The PDK used here is ASAP7 with modified .lib files: the timing, capacitance and power values were changed, while the .lef, .gds and wire RC files are unchanged. All results below are for the modified .lib, and differ from what the original PDK gives.

--- src/rtl/roi_frame_capture.sv ---
// ROI crop / optional Bayer 2:1 decimation capture stage between sensor registers and RAW2RGB.
// Optional line-length checking is enabled with `define LINE_CHECK_EN.
module roi_frame_capture #(
  parameter int unsigned DATA_W  = 12,
  parameter int unsigned XW      = 16,
  parameter int unsigned YW      = 16,
  parameter int unsigned FRAME_W = 32
) (
  input  logic               iCLK,
  input  logic               iRST,
  input  logic [DATA_W-1:0]  iDATA,
  input  logic               iFVAL,
  input  logic               iLVAL,
  input  logic               iSTART,
  input  logic               iEND,
  input  logic [XW-1:0]      iX_START,
  input  logic [XW-1:0]      iX_SIZE,
  input  logic [YW-1:0]      iY_START,
  input  logic [YW-1:0]      iY_SIZE,
  input  logic               iDEC,
  output logic [DATA_W-1:0]  oDATA,
  output logic               oDVAL,
  output logic [XW-1:0]      oX_Cont,
  output logic [YW-1:0]      oY_Cont,
  output logic [FRAME_W-1:0] oFrame_Cont,
  output logic               oBUSY,
  output logic               oLINE_ERR
);

  typedef enum logic [1:0] {S_IDLE, S_ARMED, S_RUN, S_LAST} state_t;

  state_t              r_state, w_state_nxt;
  logic                w_frame_inc;
  logic                r_prev_fval, r_prev_lval;
  logic [XW-1:0]       r_rx;
  logic [YW-1:0]       r_ry;
  logic [XW-1:0]       r_x_start, r_x_size;
  logic [YW-1:0]       r_y_start, r_y_size;
  logic                r_dec;
  logic [DATA_W-1:0]   r_data;
  logic                r_dval;
  logic [XW-1:0]       r_x;
  logic [YW-1:0]       r_y;
  logic [FRAME_W-1:0]  r_frame;
  logic                r_busy;

  logic                w_fs, w_le, w_pix, w_active, w_dval;
  logic [XW-1:0]       w_x_start, w_x_size, w_ox, w_cx;
  logic [YW-1:0]       w_y_start, w_y_size, w_ry, w_oy, w_cy;
  logic                w_dec, w_in_win, w_keep;

  assign w_fs  = iFVAL & ~r_prev_fval;
  assign w_le  = ~iLVAL & r_prev_lval;
  assign w_pix = iFVAL & iLVAL;

  // On the frame-start cycle the window registers are still loading, so use the inputs directly.
  assign w_x_start = w_fs ? iX_START : r_x_start;
  assign w_x_size  = w_fs ? iX_SIZE  : r_x_size;
  assign w_y_start = w_fs ? iY_START : r_y_start;
  assign w_y_size  = w_fs ? iY_SIZE  : r_y_size;
  assign w_dec     = w_fs ? iDEC     : r_dec;
  assign w_ry      = w_fs ? '0       : r_ry;

  assign w_ox     = r_rx - w_x_start;
  assign w_oy     = w_ry - w_y_start;
  assign w_in_win = (w_ox < w_x_size) && (w_oy < w_y_size);
  assign w_keep   = ~w_dec | (~w_ox[1] & ~w_oy[1]);
  assign w_cx     = w_dec ? XW'({w_ox[XW-1:2], w_ox[0]}) : w_ox;
  assign w_cy     = w_dec ? YW'({w_oy[YW-1:2], w_oy[0]}) : w_oy;
  assign w_active = (r_state == S_RUN) || (r_state == S_LAST);
  assign w_dval   = w_active & w_pix & w_in_win & w_keep;

  // Capture FSM: start/stop only take effect on frame boundaries.
  always_comb begin
    w_state_nxt = r_state;
    w_frame_inc = 1'b0;
    case (r_state)
      S_IDLE:  if (iSTART && !iEND) w_state_nxt = S_ARMED;
      S_ARMED: begin
        if (iEND) begin
          w_state_nxt = S_IDLE;
        end else if (w_fs) begin
          w_state_nxt = S_RUN;
          w_frame_inc = 1'b1;
        end
      end
      S_RUN: begin
        if (w_fs) w_frame_inc = 1'b1;
        if (iEND) w_state_nxt = S_LAST;
      end
      S_LAST:  if (!iFVAL || w_fs) w_state_nxt = S_IDLE;
      default: w_state_nxt = S_IDLE;
    endcase
  end

  always_ff @(posedge iCLK) begin
    if (iRST) r_state <= S_IDLE;
    else      r_state <= w_state_nxt;
  end

  // Raw position counters and per-frame window latch.
  always_ff @(posedge iCLK) begin
    if (iRST) begin
      r_prev_fval <= 1'b0;
      r_prev_lval <= 1'b0;
      r_rx        <= '0;
      r_ry        <= '0;
      r_x_start   <= '0;
      r_x_size    <= '0;
      r_y_start   <= '0;
      r_y_size    <= '0;
      r_dec       <= 1'b0;
    end else begin
      r_prev_fval <= iFVAL;
      r_prev_lval <= iLVAL;
      if (w_le)                         r_rx <= '0;
      else if (w_pix && (r_rx != '1))   r_rx <= r_rx + XW'(1);
      if (w_fs)                                 r_ry <= '0;
      else if (w_le && iFVAL && (r_ry != '1))   r_ry <= r_ry + YW'(1);
      if (w_fs) begin
        r_x_start <= iX_START;
        r_x_size  <= iX_SIZE;
        r_y_start <= iY_START;
        r_y_size  <= iY_SIZE;
        r_dec     <= iDEC;
      end
    end
  end

  always_ff @(posedge iCLK) begin
    if (iRST) begin
      r_dval  <= 1'b0;
      r_data  <= '0;
      r_x     <= '0;
      r_y     <= '0;
      r_frame <= '0;
      r_busy  <= 1'b0;
    end else begin
      r_dval <= w_dval;
      r_data <= w_dval ? iDATA : '0;
      if (w_dval) begin
        r_x <= w_cx;
        r_y <= w_cy;
      end
      if (w_frame_inc) r_frame <= r_frame + FRAME_W'(1);
      r_busy <= (w_state_nxt != S_IDLE);
    end
  end

  assign oDATA       = r_data;
  assign oDVAL       = r_dval;
  assign oX_Cont     = r_x;
  assign oY_Cont     = r_y;
  assign oFrame_Cont = r_frame;
  assign oBUSY       = r_busy;

`ifdef LINE_CHECK_EN
  logic [XW-1:0] r_ref_len;
  logic          r_ref_vld;
  logic          r_line_err;

  // First line of each frame sets the reference; later mismatches latch the error.
  always_ff @(posedge iCLK) begin
    if (iRST) begin
      r_ref_len  <= '0;
      r_ref_vld  <= 1'b0;
      r_line_err <= 1'b0;
    end else if (w_fs) begin
      r_ref_vld <= 1'b0;
    end else if (w_le && iFVAL) begin
      if (!r_ref_vld) begin
        r_ref_len <= r_rx;
        r_ref_vld <= 1'b1;
      end else if ((r_rx != r_ref_len) && w_active) begin
        r_line_err <= 1'b1;
      end
    end
  end

  assign oLINE_ERR = r_line_err;
`else
  assign oLINE_ERR = 1'b0;
`endif

endmodule

--- config.mk ---
export PLATFORM = asap7
export DESIGN_NAME = roi_frame_capture
export DESIGN_NICKNAME = d
export VERILOG_FILES = /design/src/rtl/roi_frame_capture.sv
export SDC_FILE = /design/constraint.sdc
export NUM_CORES = 1
export LEC_CHECK = 0
export ABC_AREA = 0
export BC_NLDM_LIB_FILES = /design/modified/asap7sc7p5t_AO_RVT_FF_nldm_211120.lib /design/modified/asap7sc7p5t_INVBUF_RVT_FF_nldm_220122.lib /design/modified/asap7sc7p5t_OA_RVT_FF_nldm_211120.lib /design/modified/asap7sc7p5t_SIMPLE_RVT_FF_nldm_211120.lib /design/modified/asap7sc7p5t_SEQ_RVT_FF_nldm_220123.lib
export BUFFER_PORTS_ARGS = -buffer_cell BUFx2_ASAP7_75t_R
export CORE_UTILIZATION = 35
export CORNER = BC
export CTS_CLUSTER_DIAMETER = 10
export DETAILED_ROUTE_END_ITERATION = 6
export MAX_ROUTING_LAYER = M5
export SYNTH_ARGS = -nofsm -noshare
export SYNTH_HDL_FRONTEND = slang
export SYNTH_SLANG_ARGS = --single-unit
--- constraint.sdc ---
# times in ps, capacitances in fF
create_clock -name iCLK -period 2040 [get_ports iCLK]
set_input_delay 306 -clock iCLK [delete_from_list [all_inputs] [get_ports iCLK]]
set_output_delay 306 -clock iCLK [all_outputs]
set_load 2 [all_outputs]
--- asap7_excerpts/config.mk ---
# Some lines of asap7/config.mk
# The design's config.mk overrides what is set with ?=.
export DONT_USE_CELLS          = *x1p*_ASAP7* *xp*_ASAP7*
export DONT_USE_CELLS          += SDF* ICG*
export IO_PLACER_H             ?= M4
export IO_PLACER_V             ?= M5
export MIN_ROUTING_LAYER       ?= M2
export MIN_CLK_ROUTING_LAYER   ?= M4
export MAX_ROUTING_LAYER       ?= M7
--- asap7_excerpts/tech.lef ---
# Some lines of asap7/lef/asap7_tech_1x_201209.lef
LAYER M2
  TYPE ROUTING ;
  DIRECTION HORIZONTAL ;
  WIDTH 0.018 ;
  PITCH 0.045 0.036 ;
END M2
LAYER M3
  TYPE ROUTING ;
  DIRECTION VERTICAL ;
  PITCH 0.036 ;
  WIDTH 0.018 ;
END M3
LAYER M4
  TYPE ROUTING ;
  DIRECTION HORIZONTAL ;
  PITCH 0.048 ;
  WIDTH 0.024 ;
END M4
LAYER M5
  TYPE ROUTING ;
  DIRECTION VERTICAL ;
  PITCH 0.048 ;
  WIDTH 0.024 ;
END M5
LAYER M6
  TYPE ROUTING ;
  DIRECTION HORIZONTAL ;
  PITCH 0.064 ;
  WIDTH 0.032 ;
END M6
LAYER M7
  TYPE ROUTING ;
  DIRECTION VERTICAL ;
  PITCH 0.064 ;
  WIDTH 0.032 ;
  TYPE ROUTING ;
  DIRECTION VERTICAL ;
END M7
# Some lines of asap7/lef/asap7sc7p5t_28_R_1x_220121a.lef
SITE asap7sc7p5t
  CLASS CORE ;
  SIZE 0.054 BY 0.270 ;
END asap7sc7p5t
--- asap7_excerpts/setRC.tcl ---
# Some lines of asap7/setRC.tcl
# kohm/um and fF/um, for estimates until the routed wires are extracted.
set_layer_rc -layer M2 -resistance 4.62311E-02 -capacitance 1.84542E-01
set_layer_rc -layer M3 -resistance 3.63251E-02 -capacitance 1.53955E-01
set_layer_rc -layer M4 -resistance 2.03083E-02 -capacitance 1.89434E-01
set_layer_rc -layer M5 -resistance 1.93005E-02 -capacitance 1.71593E-01
set_layer_rc -layer M6 -resistance 1.18619E-02 -capacitance 1.76146E-01
set_layer_rc -layer M7 -resistance 1.25311E-02 -capacitance 1.47030E-01
set_wire_rc -signal -resistance 3.23151E-02 -capacitance 1.73323E-01
set_wire_rc -clock -resistance 5.13971E-02 -capacitance 1.44549E-01
--- asap7_excerpts/modified/cells.lib ---
/* modified .lib (not the original values) */
/* An excerpt, not the whole library; the values are the modified ones that the flow read. Cells:
   for some kinds of gate, the type with the most instances after synthesis of run 1. Some cells of
   the worst setup path after layout of run 1 are included. Delay tables are given for some arcs of
   that path, cut to the rows and columns near its slews and loads. Of an arc's conditions, only
   those that set its delay on the path are kept. The other tables are samples, cut to their first
   index points. All files have the units and conditions of the first. Other cells, attributes and
   tables are omitted. */
/* /design/modified/asap7sc7p5t_AO_RVT_FF_nldm_211120.lib (modified) */
library (asap7sc7p5t_AO_RVT_FF_nldm_211120) {
  delay_model : table_lookup;
  capacitive_load_unit (1,ff);
  leakage_power_unit : "1pW";
  time_unit : "1ps";
  voltage_unit : "1V";
  nom_voltage : 0.77;
  lu_table_template (delay_template_7x7_x1) {
    variable_1 : input_net_transition;
    variable_2 : total_output_net_capacitance;
  }
  power_lut_template (power_template_7x7_x1) {
    variable_1 : input_transition_time;
    variable_2 : total_output_net_capacitance;
  }
  cell (AO21x1_ASAP7_75t_R) {
    area : 0.08748;
    leakage_power () {
      value : 113.181;
    }
    pin (Y) {
      direction : output;
      function : "(A1 * A2) + (B)";
      max_capacitance : 46.08;
      timing () {
        related_pin : "B";
        timing_sense : positive_unate;
        timing_type : combinational;
        when : "(!A1 * A2)";
        cell_rise (delay_template_7x7_x1) {
          index_1 ("10, 20, 40");
          index_2 ("0.72, 1.44");
          values ( \
            "20.7056, 24.3922", \
            "24.4183, 28.1811", \
            "29.3911, 33.1704" \
          );
        }
      }
      internal_power () {
        related_pin : "B";
        when : "(!A1 * !A2)";
        rise_power (power_template_7x7_x1) {
          index_1 ("5, 10");
          index_2 ("0.72, 1.44, 2.88");
          values ( \
            "0.114598, 0.119989, 0.124665", \
            "0.109095, 0.113532, 0.118371" \
          );
        }
      }
    }
    pin (A1) {
      direction : input;
      capacitance : 0.700609;
    }
    pin (A2) {
      direction : input;
      capacitance : 0.716615;
    }
    pin (B) {
      direction : input;
      capacitance : 0.716943;
    }
  }
}
/* /design/modified/asap7sc7p5t_INVBUF_RVT_FF_nldm_220122.lib (modified) */
library (asap7sc7p5t_INVBUF_RVT_FF_nldm_211120) {
  lu_table_template (delay_template_7x7_x1) {
    variable_1 : input_net_transition;
    variable_2 : total_output_net_capacitance;
  }
  cell (BUFx2_ASAP7_75t_R) {
    area : 0.0729;
    leakage_power () {
      value : 230.493;
    }
    pin (Y) {
      direction : output;
      function : "A";
      max_capacitance : 92.16;
    }
    pin (A) {
      direction : input;
      capacitance : 0.536649;
    }
  }
  cell (BUFx3_ASAP7_75t_R) {
    area : 0.08748;
    pin (Y) {
      direction : output;
      function : "A";
      max_capacitance : 92.16;
      timing () {
        related_pin : "A";
        timing_sense : positive_unate;
        timing_type : combinational;
        cell_rise (delay_template_7x7_x1) {
          index_1 ("160, 320");
          index_2 ("23.04, 46.08, 92.16");
          values ( \
            "52.174, 73.2961, 115.239", \
            "60.1163, 81.0489, 122.937" \
          );
        }
      }
    }
    pin (A) {
      direction : input;
      capacitance : 0.644967;
    }
  }
  cell (INVx1_ASAP7_75t_R) {
    area : 0.04374;
    leakage_power () {
      value : 56.7522;
    }
    pin (Y) {
      direction : output;
      function : "!A";
      max_capacitance : 46.08;
      timing () {
        related_pin : "A";
        timing_sense : negative_unate;
        timing_type : combinational;
        cell_rise (delay_template_7x7_x1) {
          index_1 ("5, 10, 20");
          index_2 ("0.72, 1.44, 2.88");
          values ( \
            "5.14806, 7.10554, 10.9386", \
            "6.61307, 8.77241, 12.5882", \
            "8.68634, 11.5546, 16.0743" \
          );
        }
      }
    }
    pin (A) {
      direction : input;
      capacitance : 0.717902;
    }
  }
}
/* /design/modified/asap7sc7p5t_OA_RVT_FF_nldm_211120.lib (modified) */
library (asap7sc7p5t_OA_RVT_FF_nldm_211120) {
  lu_table_template (delay_template_7x7_x1) {
    variable_1 : input_net_transition;
    variable_2 : total_output_net_capacitance;
  }
  cell (OA211x2_ASAP7_75t_R) {
    area : 0.11664;
    leakage_power () {
      value : 210.95;
    }
    pin (Y) {
      direction : output;
      function : "(A1 * B * C) + (A2 * B * C)";
      max_capacitance : 92.16;
      timing () {
        related_pin : "A1";
        timing_sense : positive_unate;
        timing_type : combinational;
        cell_rise (delay_template_7x7_x1) {
          index_1 ("5, 10");
          index_2 ("1.44, 2.88, 5.76");
          values ( \
            "23.8116, 27.3595, 33.2193", \
            "25.5578, 28.988, 34.876" \
          );
        }
      }
    }
    pin (A1) {
      direction : input;
      capacitance : 0.654811;
    }
    pin (A2) {
      direction : input;
      capacitance : 0.690207;
    }
    pin (B) {
      direction : input;
      capacitance : 0.528791;
    }
    pin (C) {
      direction : input;
      capacitance : 0.541186;
    }
  }
}
/* /design/modified/asap7sc7p5t_SIMPLE_RVT_FF_nldm_211120.lib (modified) */
library (asap7sc7p5t_SIMPLE_RVT_FF_nldm_250407) {
  lu_table_template (delay_template_7x7) {
    variable_1 : input_net_transition;
    variable_2 : total_output_net_capacitance;
  }
  power_lut_template (power_template_7x7) {
    variable_1 : input_transition_time;
    variable_2 : total_output_net_capacitance;
  }
  cell (AND3x1_ASAP7_75t_R) {
    area : 0.08748;
    cell_leakage_power : 148.309;
    leakage_power () {
      value : 148.309;
    }
    pin (Y) {
      direction : output;
      function : "(A * B * C)";
      max_capacitance : 46.08;
    }
    pin (A) {
      direction : input;
      capacitance : 0.836252;
    }
    pin (B) {
      direction : input;
      capacitance : 0.783932;
    }
    pin (C) {
      direction : input;
      capacitance : 0.826134;
    }
  }
  cell (AND5x1_ASAP7_75t_R) {
    area : 0.11664;
    pin (Y) {
      direction : output;
      function : "(A * B * C * D * E)";
      max_capacitance : 368.64;
      timing () {
        related_pin : "E";
        timing_sense : positive_unate;
        timing_type : combinational;
        cell_rise (delay_template_7x7) {
          index_1 ("10, 20, 40");
          index_2 ("5.76, 11.52");
          values ( \
            "59.2612, 80.7419", \
            "60.6276, 82.1071", \
            "62.6522, 84.205" \
          );
        }
      }
    }
    pin (A) {
      direction : input;
      capacitance : 0.7242;
    }
    pin (B) {
      direction : input;
      capacitance : 0.66693;
    }
    pin (C) {
      direction : input;
      capacitance : 0.665121;
    }
    pin (D) {
      direction : input;
      capacitance : 0.664709;
    }
    pin (E) {
      direction : input;
      capacitance : 0.717318;
    }
  }
  cell (MAJx2_ASAP7_75t_R) {
    area : 0.13122;
    cell_leakage_power : 353.463;
    leakage_power () {
      value : 353.463;
    }
    pin (Y) {
      direction : output;
      function : "(A * B) + (A * C) + (B * C)";
      max_capacitance : 92.16;
      timing () {
        related_pin : "A";
        timing_sense : positive_unate;
        timing_type : combinational;
        cell_rise (delay_template_7x7) {
          index_1 ("5, 10");
          index_2 ("1.44, 2.88, 5.76");
          values ( \
            "28.6353, 33.0656, 40.6445", \
            "31.1241, 35.5475, 43.1079" \
          );
        }
      }
    }
    pin (A) {
      direction : input;
      capacitance : 0.706295;
    }
    pin (B) {
      direction : input;
      capacitance : 1.33825;
    }
    pin (C) {
      direction : input;
      capacitance : 1.15245;
    }
  }
  cell (NAND2x1_ASAP7_75t_R) {
    area : 0.08748;
    cell_leakage_power : 182.557;
    leakage_power () {
      value : 182.557;
    }
    pin (Y) {
      direction : output;
      function : "(!A) + (!B)";
      max_capacitance : 46.08;
    }
    pin (A) {
      direction : input;
      capacitance : 1.11135;
    }
    pin (B) {
      direction : input;
      capacitance : 1.11297;
    }
  }
  cell (NAND2x2_ASAP7_75t_R) {
    area : 0.1458;
    pin (Y) {
      direction : output;
      function : "(!A) + (!B)";
      max_capacitance : 92.16;
      timing () {
        related_pin : "B";
        timing_sense : negative_unate;
        timing_type : combinational;
        cell_rise (delay_template_7x7) {
          index_1 ("80, 160");
          index_2 ("23.04, 46.08, 92.16");
          values ( \
            "63.8041, 96.0073, 159.336", \
            "85.9175, 124.762, 188.931" \
          );
        }
      }
    }
    pin (A) {
      direction : input;
      capacitance : 2.16206;
    }
    pin (B) {
      direction : input;
      capacitance : 2.28841;
    }
  }
  cell (NOR2x1_ASAP7_75t_R) {
    area : 0.08748;
    cell_leakage_power : 132.573;
    leakage_power () {
      value : 132.573;
    }
    pin (Y) {
      direction : output;
      function : "(!A * !B)";
      max_capacitance : 46.08;
      internal_power () {
        related_pin : "B";
        rise_power (power_template_7x7) {
          index_1 ("5, 10, 20");
          index_2 ("0.72, 1.44, 2.88");
          values ( \
            "0.507016, 0.518733, 0.528157", \
            "0.493989, 0.503706, 0.516511", \
            "0.491687, 0.496617, 0.504784" \
          );
        }
      }
    }
    pin (A) {
      direction : input;
      capacitance : 0.926024;
    }
    pin (B) {
      direction : input;
      capacitance : 0.938561;
    }
  }
  cell (NOR3x2_ASAP7_75t_R) {
    area : 0.2916;
    pin (Y) {
      direction : output;
      function : "(!A * !B * !C)";
      max_capacitance : 92.16;
      timing () {
        related_pin : "C";
        timing_sense : negative_unate;
        timing_type : combinational;
        cell_fall (delay_template_7x7) {
          index_1 ("80, 160, 320");
          index_2 ("11.52, 23.04, 46.08, 92.16");
          values ( \
            "62.1494, 85.3563, 124.7, 201.983", \
            "82.1682, 112.248, 160.223, 239.392", \
            "109.999, 149.216, 211.591, 309.336" \
          );
        }
      }
    }
    pin (A) {
      direction : input;
      capacitance : 2.4654;
    }
    pin (B) {
      direction : input;
      capacitance : 2.41012;
    }
    pin (C) {
      direction : input;
      capacitance : 2.2371;
    }
  }
  cell (OR3x1_ASAP7_75t_R) {
    area : 0.08748;
    cell_leakage_power : 171.824;
    leakage_power () {
      value : 171.824;
    }
    pin (Y) {
      direction : output;
      function : "(A) + (B) + (C)";
      max_capacitance : 46.08;
      timing () {
        related_pin : "C";
        timing_sense : positive_unate;
        timing_type : combinational;
        cell_rise (delay_template_7x7) {
          index_1 ("80, 160");
          index_2 ("0.72, 1.44, 2.88");
          values ( \
            "35.8699, 39.5213, 46.117", \
            "43.1129, 47.009, 53.7149" \
          );
        }
      }
    }
    pin (A) {
      direction : input;
      capacitance : 0.660232;
    }
    pin (B) {
      direction : input;
      capacitance : 0.619319;
    }
    pin (C) {
      direction : input;
      capacitance : 0.652731;
    }
  }
  cell (TIELOx1_ASAP7_75t_R) {
    area : 0.04374;
    cell_leakage_power : 1.93304;
    leakage_power () {
      value : 1.93304;
    }
    pin (L) {
      direction : output;
      function : "0";
    }
  }
  cell (XNOR2x2_ASAP7_75t_R) {
    area : 0.16038;
    cell_leakage_power : 268.595;
    leakage_power () {
      value : 268.595;
    }
    pin (Y) {
      direction : output;
      function : "(A * B) + (!A * !B)";
      max_capacitance : 92.16;
      timing () {
        related_pin : "B";
        timing_sense : negative_unate;
        timing_type : combinational;
        when : "!A";
        cell_fall (delay_template_7x7) {
          index_1 ("10, 20");
          index_2 ("2.88, 5.76");
          values ( \
            "35.4371, 40.7501", \
            "37.8266, 43.1516" \
          );
        }
      }
    }
    pin (A) {
      direction : input;
      capacitance : 1.07142;
    }
    pin (B) {
      direction : input;
      capacitance : 1.0042;
    }
  }
}
/* /design/modified/asap7sc7p5t_SEQ_RVT_FF_nldm_220123.lib (modified) */
library (asap7sc7p5t_SEQ_RVT_FF_nldm_220123) {
  lu_table_template (delay_template_7x7) {
    variable_1 : input_net_transition;
    variable_2 : total_output_net_capacitance;
  }
  power_lut_template (passive_power_template_7x1) {
    variable_1 : input_transition_time;
  }
  cell (DFFHQNx1_ASAP7_75t_R) {
    area : 0.2916;
    leakage_power () {
      value : 230.568;
    }
    pin (QN) {
      direction : output;
      function : "IQN";
      max_capacitance : 46.08;
      timing () {
        related_pin : "CLK";
        timing_sense : non_unate;
        timing_type : rising_edge;
        cell_rise (delay_template_7x7) {
          index_1 ("5, 10");
          index_2 ("0.72, 1.44, 2.88");
          values ( \
            "32.4047, 35.6028, 40.8316", \
            "33.9147, 37.0745, 42.3093" \
          );
        }
      }
    }
    pin (CLK) {
      direction : input;
      capacitance : 0.53767;
      internal_power () {
        when : "(!D * !QN)";
        fall_power (passive_power_template_7x1) {
          index_1 ("5, 10, 20");
          values ( \
            "0.70804, 0.702325, 0.697238" \
          );
        }
      }
    }
    pin (D) {
      direction : input;
      capacitance : 0.639991;
    }
    ff (IQN,IQNN) {
      clocked_on : "CLK";
      next_state : "!D";
    }
  }
}
(results with the modified .lib)
**Word level (Yosys, flattened, before mapping)**

Index checks and enable logic that the tools add are counted.

- Bits in registers: 179
- Bits in latches: 0
- Memory bits (writable): 0
- Bits in read-only memories: 0
- Input bits: 83
- Word-level logic and storage cells: 73
- Memories: 0

- Add/subtract/negate cells: 5
- Multiply operators: 0
- Divide/modulo/power cells: 0
- $lt $le $gt $ge: 2
- Equal/unequal tests: 5
- Shift-type cells: 0
- Muxes and demuxes: 17
- Bitwise gates (word level): 14
- Reductions and logical operators: 14

Operators by type and width:

| operator | count |
|---|---|
| 16-bit two-way mux | 7 |
| 16-bit by 1-bit adder with 16-bit output, second input constant | 2 |
| 32-bit by 1-bit adder with 32-bit output, second input constant | 1 |
| 16-bit < comparator | 2 |
| 16-bit inequality test, second input constant | 2 |
| 16-bit subtractor | 2 |
| 2-bit two-way mux | 5 |
| 2-bit case mux with 4 select lines | 1 |
| 1-bit bitwise AND | 7 |
| 1-bit NOT | 6 |
| 2-bit OR reduction | 3 |
| 1-bit logical AND | 5 |
| 2-bit equality test, second input constant | 2 |
| 1-bit two-way mux | 3 |
| 2-bit by 1-bit equality test with 1-bit output, second input constant | 1 |
| 1-bit logical NOT | 2 |
| 2-bit logical NOT | 1 |
| 1-bit logical OR | 2 |
| 1-bit case mux with 2 select lines | 1 |
| 2-bit nonzero test | 1 |
| 1-bit bitwise OR | 1 |

**Depth between registers and ports, before layout**

Gate-level depths: netlist of run 1.

- Depth in word-level cells: 10
- Depth in mapped cells: 19
- Depth with buffers taken out: 14

**Worst setup path after synthesis of run 1**

No wires, ideal clock.

- Path kind: input port to flip-flop
- From: input port iFVAL
- To: register r_x[10] (netlist: oX_Cont[10])
- Setup time: 10.8 ps
- Arrival: 879.3 ps
- Slack: 1149.9 ps
- Stages: 19
- Buffers on the path: 5
- Cell sequence: BUFx6f > BUFx3 > BUFx3 > AOI21x1 > AO21x1 > INVx1 > FAx1 > OA211x2 > OR4x2 > AND2x2 > OA21x2 > XNOR2x1 > XNOR2x1 > AND4x1 > OR5x1 > BUFx3 > BUFx4f > OR4x1 > OA211x2

- Longest elaborated chain between the ends: 7
- Elaborated cells between the ends (all ways): 22

RTL lines:

| what | line | RTL |
|---|---|---|
| start: declaration | 12 | `input logic iFVAL,` |
| 1-bit bitwise AND | 52 | `assign w_fs = iFVAL & ~r_prev_fval;` |
| 16-bit two-way mux (on tied branches) | n/a |  |
| 16-bit subtractor (on tied branches) | 64, 65 |  |
| 16-bit < comparator / 1-bit NOT (equally long branches) | 66, 67 |  |
| 1-bit logical AND / 1-bit bitwise AND (equally long branches) | 66, 67 |  |
| 1-bit bitwise AND / 1-bit bitwise OR (equally long branches) | 71, 67 |  |
| 1-bit bitwise AND | 71 | `assign w_dval = w_active & w_pix & w_in_win & w_keep;` |
| end signal: assignment | 142 | `r_x <= w_cx;` |
| end: declaration | 42 | `logic [XW-1:0] r_x;` |

Several ways; a longest one is shown, not always the timed one.
A chain may end at the register's enable or synchronous reset.

**Worst setup path after layout of run 1**

- From: input port iFVAL
- To: register r_y[7] (netlist: oY_Cont[7])

- Longest elaborated chain between the ends: 7
- Elaborated cells between the ends (all ways): 22

RTL lines:

| what | line | RTL |
|---|---|---|
| 1-bit bitwise AND | 52 |  |
| 16-bit two-way mux (on tied branches) | n/a |  |
| 16-bit subtractor (on tied branches) | 64, 65 |  |
| 16-bit < comparator / 1-bit NOT (equally long branches) | 66, 67 |  |
| 1-bit logical AND / 1-bit bitwise AND (equally long branches) | 66, 67 |  |
| 1-bit bitwise AND / 1-bit bitwise OR (equally long branches) | 71, 67 |  |
| 1-bit bitwise AND | 71 |  |
| end signal: assignment | 143 | `r_y <= w_cy;` |
| end: declaration | 43 | `logic [YW-1:0] r_y;` |

Several ways; a longest one is shown, not always the timed one.

**The excerpt's cells in the synthesized netlist of run 1**

Cells by type:

| cell type | count | area of all instances (um^2) |
|---|---|---|
| DFFHQNx1 | 179 | 52.196 |
| INVx1 | 134 | 5.861 |
| NOR2x1 | 116 | 10.148 |
| AO21x1 | 108 | 9.448 |
| AND3x1 | 92 | 8.048 |
| BUFx2 | 65 | 4.738 |
| OR3x1 | 63 | 5.511 |
| NAND2x1 | 57 | 4.986 |
| OA211x2 | 52 | 6.065 |
| XNOR2x2 | 47 | 7.538 |
| MAJx2 | 18 | 2.362 |
| BUFx3 | 10 | 0.875 |
| AND5x1 | 2 | 0.233 |
| NOR3x2 | 1 | 0.292 |
| TIELOx1 | 1 | 0.044 |
| other types (37) | 397 | 48.406 |
| total | 1342 | 166.751 |

**Slew, load and delay along the final worst setup path of run 1**

Extracted parasitics: loads include the wires, and delays are computed at the effective capacitance, not at the whole load.

- Path kind: input port to flip-flop
- Input arrival: 306.0 ps

Arcs:

| cell type | arc | transitions | wire delay to the input (ps) | input slew (ps) | fanout | load (fF) | cell delay (ps) |
|---|---|---|---|---|---|---|---|
| BUFx2 | A to Y | fall to fall | 0.0 | 0.2 | 23 | 25.37 | 34.1 |
| NAND2x2 | B to Y | fall to rise | 11.8 | 84.0 | 48 | 46.30 | 89.4 |
| BUFx3 | A to Y | rise to rise | 3.4 | 169.9 | 58 | 55.55 | 68.8 |
| OR3x1 | C to Y | rise to rise | 29.7 | 157.4 | 1 | 0.80 | 43.3 |
| AND5x1 | E to Y | rise to rise | 0.1 | 16.5 | 2 | 1.35 | 43.7 |
| AO221x1 | A2 to Y | rise to rise | 0.1 | 22.1 | 1 | 1.46 | 44.7 |
| AO31x2 | A2 to Y | rise to rise | 0.1 | 24.4 | 1 | 0.78 | 31.6 |
| AO21x1 | B to Y | rise to rise | 0.1 | 13.7 | 1 | 1.25 | 24.8 |
| XNOR2x2 | B to Y | rise to fall | 0.1 | 19.2 | 4 | 4.80 | 40.8 |
| XOR2x2 | B to Y | fall to rise | 0.5 | 22.4 | 2 | 1.71 | 36.7 |
| AND4x1 | A to Y | rise to rise | 0.1 | 12.8 | 1 | 1.74 | 33.4 |
| OR5x2 | E to Y | rise to rise | 0.3 | 22.9 | 33 | 41.66 | 120.2 |
| NOR3x2 | C to Y | rise to fall | 10.9 | 231.9 | 45 | 39.84 | 164.5 |
| AO21x1 | A1 to Y | fall to fall | 6.2 | 233.3 | 1 | 0.85 | 77.8 |

- Arrival: 1223.3 ps
- Data required time: 2091.6 ps
- Slack: 868.3 ps

(results with the modified .lib)
==> results.yml, run 1 <==
synthesis:
  synthFlopType: "DFFHQNx1"
  synth_comb_area_leader: "simple AND/OR/NAND/NOR gates"
  netlist_area_um2: 167
  synthSimpleGateAreaFrac_pct: 28.4
  synth_seq_area_share_pct: 31.3
  synth.distinct_cells: 52
  yosysTopAreaCell: "DFFHQNx1"
  synthAdderAreaFrac_pct: 1.54
  ys_ff_latch: 179
  yosys_warnings: 1
  syn_inst: 1342
  synth_top_cell_area_share_pct: 31.3
  ys_top_cells_by_area: "DFFHQNx1 31%, NOR2x1 6.1%, AO21x1 5.7%"
  synth_xor_area_share_pct: 7.13
  syn-num-nets: 1426
  synth.avg_cell_area_um2: 0.124
  synth_compound_area_share_pct: 23.7
  synthArstFlopShare_pct: 0
clocking:
  clock_path_buffers: 2
  cts_tree: "built"
  cts_buffers: 17
  clk_pin_slew_ps: 13
  cts-root-buf: "BUFx8"
  postCtsSetupBuffers: 0
  cts_hold_buf: 0
  htreeDepth: 4
  cts_resized: 0
  clk-insertion-delay-late_ps: 65
  cts_sinks: 179
detailed_routing:
  drt-pass1-iter-count: 4
  wl_um: 3650
  viasPerCell: 7.36
  drt.antenna.violating_nets: 0
  wl_per_cell_um: 2.26
  drc: 0
  num_vias: 11900
  drt-initial-drc-count: 254
die:
  die_w_um: 23.8
  fp-row-count: 80
  dieHeight_um: 23.8
  dieArea_um2: 568
  core-area_um2: 470
  initial_core_util_pct: 35.5
  io_pins: 162
placed_design:
  dp_slack_ps: 813
  gp_congestion: 0.626
  portBuffers: 160
  place_hpwl_um: 2810
critical_path:
  cp_max_fo: 58
  critPathCaptureType: "register"
  worstPathArrival_ps: 1223
  crit_type: "input port to register"
  required_ps: 2092
  reg2reg_setup_slack_ps: 1127
  start_kind: "input port"
timing:
  min_period_over_period_pct: 57.4
  hold_violations: 0
  finalClockSkew_ps: 7.72
  relSlewSlack_pct: 26.6
  maxSlewViolCount: 0
  tns_ps: 0
  setup_viol: 0
  fmax_ghz: 0.853
  worst_slack_ps: 868
  grt_setup_unrepaired: "false"
  layout_min_cycle_time_ps: 1172
  tightest_slew_ps: 235
pwr:
  total_power_uw: 368
  power_density_nw_per_um2: 2010
  p_leak_nw: 244
  vdd_drop_max_mv: 1.30
global_route:
  globalRoute.totalOverflow: 0
  grt_start_max_net_pins: 82
  grt_pass1_vias: 10700
  grt_pass1_wl_um: 5590
  gr-usage-all-layers_pct: 10.2
job:
  cap_violations: 0
cells_and_area:
  area_growth_pct: 10.0
  drive_gt1_share_pct: 37.2
  diodes: 0
  fill_cells: 2348
  layout.nets: 1526
status:
  outcome: "completed"
hold_path:
  min_path_type: "register to register"
placed cells by master (no fill, tap or decap), drive strengths merged, types with 3 or more instances in the layout:
cell / instances
AO221: 3
NAND3: 3
DFFHQN: 179
BUF: 184
AND3: 94
AO22: 11
XOR2: 25
AO32: 3
AOI22: 3
OA211: 52
AOI21: 37
XNOR2: 49
NAND2: 57
MAJ: 18
OR3: 64
OA21: 49
OR5: 8
AO21: 109
INV: 147
AOI211: 8
OR4: 36
AND4: 9
OAI21: 27
OR2: 33
OA31: 23
AND2: 75
NOR3: 14
NOR2: 117
routing by layer:
layer  vias to the layer above  track usage [%]  part of all wire (%)  wire [um]
M7                           -                -                     0          0
M6                           0                -                     0          0
M5                           0             1.70                   2.3         84
M4                          78             3.00                   8.7        319
M3                         538             14.2                    45       1630
M2                        6489             19.5                    44       1620
M1                        4789                -                     -          -
cell families after synthesis:
logic type	Yosys count
AND/OR/NAND/NOR	512
AO/OA/AOI/OAI	337
buffers and inverters	220
flip-flops	179
XOR/XNOR	74
adder cells (fa/ha/maj)	19
other	1
metrics by stage:
step	hold slack [ps]	cell area, um2	utilization, %	instances
after floorplan	48.1	167	-	1342
after CTS	51.1	183	39.0	1615
final	50.4	183	39.0	1615
after global placement	50.4	176	37.5	1583
after detailed placement	50.8	176	37.5	1583
after global routing	53.3	183	39.0	1615
final cells by class:
class	instances	area [um2]	share of cell area, %
tie cells	1	0.0437	0.0238
clock buffers	17	5.31	2.89
multi-input cells	942	101	55.2
clock inverters	15	1.74	0.946
inverters	134	5.88	3.20
repair buffers	167	12.3	6.72
well taps	160	4.67	2.54
flip-flops and latches	179	52.2	28.5
final timing paths:
| kind | cells past startpoint | startpoint | end |
|---|---|---|---|
| hold reg to reg | 1 | r_rx[15] | r_rx[15] |
| setup / recovery | 14 | iFVAL | oY_Cont[7] |
| hold / removal | 1 | r_rx[15] | r_rx[15] |
| setup reg to reg | 13 | r_prev_fval | oY_Cont[7] |
report_power, final:
group / internal (mW) / total, mW / switching [mW]
clock: 0.0910 / 0.154 / 0.0626
combinational: 0.0350 / 0.0790 / 0.0438
sequential: 0.133 / 0.135 / 0.00250
flip-flops by register name, indices dropped and copies added (netlist names):
signal	count
oBUSY	1
r_prev_lval	1
oY_Cont	16
r_rx	16
r_prev_fval	1
r_dec	1
r_x_size	16
oFrame_Cont	32
r_y_start	16
r_y_size	16
oX_Cont	16
oDATA	12
r_x_start	16
r_ry	16
r_state	2
oDVAL	1
synth_stat cells (13+ instances only):
library cell and instances:
DFFHQNx1 179, INVx1 134, NOR2x1 116, AO21x1 108, AND3x1 92, AND2x2 74, BUFx2 65, OR3x1 63
NAND2x1 57, OA211x2 52, OA21x2 49, XNOR2x2 47, AOI21x1 37, OR4x1 35, OR2x2 33, OAI21x1 27
XOR2x2 25, OA31x2 23, MAJx2 18, NOR3x1 13
worst max-delay path, stage by stage:
cell and delay, ps:
BUFx2 34, NAND2x2 89, BUFx3 69, OR3x1 43
AND5x1 44, AO221x1 45, AO31x2 32, AO21x1 25
XNOR2x2 41, XOR2x2 37, AND4x1 33, OR5x2 120
NOR3x2 165, AO21x1 78
No activity file was read; power rests on OpenSTA's default activity.
==> run 2, diff against run 1 <==
clock period = 1080 ps   (was 2040 ps; I/O delays follow)
(results with the modified .lib)
==> run 2 against run 1 <==
  * Wire length grew 0.71%
  * Critical path depth grew 2
  * First-iteration DRC count grew 31%
  * Combinational power grew 86%
  * Sequential power grew 90%
  * Clock skew shrank 2.1 ps
  * Die area is the same
  * Cell count grew 0.25%
  * Critical path type unchanged
  * Critical endpoint is now oY_Cont[11]
  * Largest power group unchanged
==> results.yml, run 2 (synthesis gave the netlist of run 1 again) <==
timing:
  relSlewSlack_pct: 34.7
  min_period_over_period_pct: 80.4
  maxSlewViolCount: 0
  setup_viol: 0
  tns_ps: 0
  layout_min_cycle_time_ps: 869
  finalClockSkew_ps: 5.64
  grt_setup_unrepaired: "false"
  hold_violations: 0
  worst_slack_ps: 211
  fmax_ghz: 1.15
  tightest_slew_ps: 209
detailed_routing:
  wl_m4_um: 318
  drc: 0
  wl_um: 3670
  drt-initial-drc-count: 333
  drt-pass1-iter-count: 6
  viasPerCell: 7.28
  num_vias: 11800
  wl_m2_um: 1640
  wl_m3_um: 1610
  wl_per_cell_um: 2.27
  drt.antenna.violating_nets: 0
critical_path:
  required_ps: 1135
  start_kind: "input port"
  worstPathArrival_ps: 923
  cp_max_fo: 43
  critPathCaptureType: "register"
  crit_type: "input port to register"
cells_and_area:
  final_cells: 1619
  area_growth_pct: 10.5
  fill_cells: 2319
  layout.nets: 1530
  postLayoutCellArea_um2: 184
  seq_area_um2: 52.2
  multiInputGateArea_um2: 101
  final_cell_mix: "178 x DFFHQNx1, 160 x BUFx2, 133 x INVx1"
  drive_gt1_share_pct: 37.4
  largest_reg_flops: 32
  final_common_cell: "DFFHQNx1"
  diodes: 0
die:
  dieHeight_um: 23.8
  initial_core_util_pct: 35.5
  io_pins: 162
  dieArea_um2: 568
  die_w_um: 23.8
  fp-row-count: 80
  core-area_um2: 470
global_route:
  grt_pass1_vias: 10600
  gr-usage-all-layers_pct: 10.3
  grt_pass1_wl_um: 5640
  grt_start_max_net_pins: 63
  globalRoute.totalOverflow: 0
clocking:
  cts_resized: 0
  cts-root-buf: "BUFx8"
  cts_sinks: 179
  postCtsSetupBuffers: 0
  clk_pin_slew_ps: 12
  cts_buffers: 17
  cts_hold_buf: 0
  htreeDepth: 4
  clock_path_buffers: 2
  clk-insertion-delay-late_ps: 64
  cts_tree: "built"
hold_path:
  min_path_type: "register to register"
pwr:
  power_density_nw_per_um2: 3840
  p_int_uw: 495
  switchingPower_uw: 212
  p_sw_share_pct: 29.9
  vdd_drop_max_mv: 2.47
  total_power_uw: 707
  combPwrFrac_pct: 20.8
  p_leak_nw: 246
  p_seq_share_pct: 36.4
  power_frac_clock_pct: 42.8
status:
  outcome: "completed"
placed_design:
  dp_slack_ps: 149
  place_hpwl_um: 2840
  gp_congestion: 0.627
  dp.cells: 1587
  portBuffers: 160
  dpl-instance-area_um2: 177
job:
  cap_violations: 0
==> run 2: changes by cell type in the layout (fill, tap and decap cells not counted), sizes merged <==
cell | previous run | this run
BUF | 184 | 190
CKINVDC | 2 | 3
INV | 147 | 144
==> run 2: path summary, 6_finish.rpt <==
kind | from | end | slack [ps] | cells after the start
setup / recovery | iFVAL | oY_Cont[11] | 211 | 16
hold / removal | r_rx[15] | r_rx[15] | 50 | 1
setup reg to reg | r_prev_fval | oY_Cont[11] | 222 | 16
hold reg to reg | r_rx[15] | r_rx[15] | 50 | 1
==> run 2: layout make-up <==
type	count	share of cell area, %
Tie cell	1	0.0237
Multi-Input combinational cell	942	55.0
Tap cell	160	2.53
Sequential cell	179	28.3
Inverter	134	3.19
Timing Repair Buffer	171	6.85
Clock inverter	13	1.09
Clock buffer	19	3.01
==> run 2: metrics by stage <==
step	util [%]	hold WS [ps]
global placement	37.6	50.0
floorplan	-	48.1
detailed placement	37.6	50.4
global route	39.2	53.2
finish	39.2	50.3
CTS	39.2	50.7
==> run 2: power by group through the flow <==
| stage | Combinational (mW) | Sequential (mW) | Clock, mW |
|---|---|---|---|
| finish | 0.147 | 0.257 | 0.303 |
| CTS | 0.148 | 0.257 | 0.307 |
| global placement | 0.147 | 0.264 | 0 |
| global route | 0.154 | 0.257 | 0.316 |
| detailed placement | 0.147 | 0.264 | 0 |
| floorplan | 0.133 | 0.262 | 0 |
==> run 2: critical path, stage by stage <==
cell	delay, ps
BUFx2	29
BUFx3	57
AOI21x1	64
NOR3x1	39
OR5x1	65
OR4x2	70
AOI21x1	28
OR3x2	40
AO21x1	32
MAJx2	33
AND5x1	41
OA31x2	27
BUFx3	40
NOR3x2	66
BUFx3	51
AO21x1	44
==> run 2: layer usage <==
metal | global-route usage, % | vias to the layer above | part of all wire, %
M2 | 19.9 | 6350 | 45
M5 | 2.27 | 0 | 2.7
M1 | - | 4799 | -
M3 | 14.1 | 537 | 44
M7 | - | - | 0
M4 | 2.48 | 94 | 8.7
M6 | - | 0 | 0
==> run 3, diff against run 2 <==
clock period = 755 ps   (was 1080 ps; I/O delays follow)
(results with the modified .lib)
==> run 3 against run 2 <==
  * Wire length rose by 1.4%
  * Clock skew rose by 5.9 ps
  * Final area rose by 0.92%
  * Critical path depth fell by 1
  * Highest routed layer unchanged
==> results.yml, run 3 (synthesis gave the netlist of run 1 again) <==
cells_and_area:
  final_common_cell: "DFFHQNx1"
  area_growth_pct: 11.5
  largest_reg_flops: 32
  diodes: 0
  final_cell_mix: "178 x DFFHQNx1, 160 x BUFx2, 133 x INVx1"
  layout.nets: 1546
  drive_gt1_share_pct: 38.0
pwr:
  p_sw_share_pct: 29.4
  p_leak_nw: 251
  combPwrFrac_pct: 21.5
  power_density_nw_per_um2: 5410
  vdd_drop_max_mv: 3.12
  power_frac_clock_pct: 42.1
  switchingPower_uw: 296
  p_seq_share_pct: 36.4
  p_int_uw: 709
critical_path:
  cpPeakStageDelay_ps: 62
  reg2reg_from: "r_prev_fval"
  critPathTopFamily: "compound AO/OA/AOI/OAI gates"
  cp_num_cells: 15
  required_ps: 807
  reg2reg_depth: 14
  reg2reg_setup_slack_ps: 68
  cp_max_fo: 18
  cp_cell_sequence: "BUFx2, NAND2x2, BUFx6f, AO21x1, NOR2x1, AO21x1, AO21x1, AO21x1, XOR2x2, XOR2x2, AND4x1, OA21x2, NOR3x2, BUFx6f, AO21x1"
  start_kind: "input port"
  critPathCaptureType: "register"
  worstPathArrival_ps: 741
  cp_common_cell: "AO21x1"
  crit_buf_inv: 3
  crit_type: "input port to register"
  cp_slowest_cell: "NOR3x2"
  rr_endpoint: "oY_Cont[8]"
timing:
  hold_violations: 0
  min_period_over_period_pct: 91.3
  grt_setup_unrepaired: "false"
  worst_slack_ps: 66.0
  tightest_slew_ps: 158
  maxSlewViolCount: 0
  layout_min_cycle_time_ps: 689
  relSlewSlack_pct: 50.6
  tns_ps: 0
  setup_viol: 0
  finalClockSkew_ps: 11.5
  fmax_ghz: 1.45
die:
  initial_core_util_pct: 35.5
  die_w_um: 23.8
  dieHeight_um: 23.8
  io_pins: 162
  dieArea_um2: 568
  fp-row-count: 80
  core-area_um2: 470
hold_path:
  min_to: "oFrame_Cont[1]"
  min_delay_path_depth: 2
  min_path_type: "register to register"
  min-delay-start: "oFrame_Cont[1]"
global_route:
  gr-usage-all-layers_pct: 10.4
  grt_start_max_net_pins: 49
  grt_pass1_vias: 10800
  globalRoute.totalOverflow: 0
  grt_pass1_wl_um: 5670
clocking:
  clk-insertion-delay-late_ps: 67
  cts_buffers: 17
  cts_tree: "built"
  postCtsSetupBuffers: 0
  clock_path_buffers: 2
  cts-root-buf: "BUFx8"
  cts_resized: 0
  cts_sinks: 179
  cts_hold_buf: 0
  clk_pin_slew_ps: 11
  htreeDepth: 4
status:
  outcome: "completed"
detailed_routing:
  drt.antenna.violating_nets: 0
  drc: 0
  wl_um: 3730
  drt-pass1-iter-count: 3
  drt-initial-drc-count: 242
  num_vias: 11900
  wl_per_cell_um: 2.28
  viasPerCell: 7.27
placed_design:
  dp_slack_ps: 11.0
  place_hpwl_um: 2900
  portBuffers: 160
  gp_congestion: 0.603
job:
  cap_violations: 0
[run 3: cell count changes in the layout (fill, tap and decap cells not counted), sizes merged]
cell,change
BUF,+16
[run 3: layout make-up]
type | count | area [um2]
Clock buffer | 19 | 5.54
Tap cell | 160 | 4.67
Timing Repair Buffer | 187 | 14.5
Fill cell | 2326 | 284
Sequential cell | 179 | 52.2
Multi-Input combinational cell | 942 | 101
Inverter | 134 | 5.88
Tie cell | 1 | 0.0437
Clock inverter | 13 | 1.84
[run 3: worst max-delay path by stage]
stage                 from          end  slack, ps
2_1_floorplan        iFVAL  oX_Cont[10]         58
3_3_place_gp         iFVAL  oY_Cont[10]         14
3_5_place_dp         iFVAL   oY_Cont[7]         11
4_1_cts        r_prev_fval   oY_Cont[4]         77
5_1_grt        r_prev_fval   oY_Cont[7]         44
6_report             iFVAL   oY_Cont[8]         66
[run 3: per-layer routing]
metal,GRT usage [%],vias up,wire length (um)
M7,-,-,0
M6,-,0,0
M5,2.29,0,101
M4,2.32,85,292
M3,14.6,497,1650
M2,19.8,6478,1680
M1,-,4830,-
[run 3: tightest hold or removal path, delay by kind of cell, from the launching register on]
kind,cells,cell delay [ps]
DFF,1,39
and+or+nand+nor,2,24
[run 3: power groups by stage]
stage          registers, mW  logic [mW]  clock network [mW]
2_1_floorplan          0.374       0.190                   0
3_3_place_gp           0.376       0.215                   0
3_5_place_dp           0.377       0.216                   0
4_1_cts                0.366       0.217               0.429
5_1_grt                0.366       0.226               0.441
6_report               0.366       0.216               0.423
[run 3: through the flow]
| stage | cell area [um2] | std cells | utilization [%] | hold slack, ps | power (mW) |
|---|---|---|---|---|---|
| floorplan | 167 | 1342 | - | 48.1 | 0.564 |
| global placement | 179 | 1603 | 38.0 | 52.2 | 0.592 |
| detailed placement | 179 | 1603 | 38.0 | 52.4 | 0.593 |
| CTS | 186 | 1635 | 39.6 | 52.9 | 1.01 |
| global route | 186 | 1635 | 39.6 | 55.0 | 1.03 |
| finish | 186 | 1635 | 39.6 | 52.3 | 1.01 |
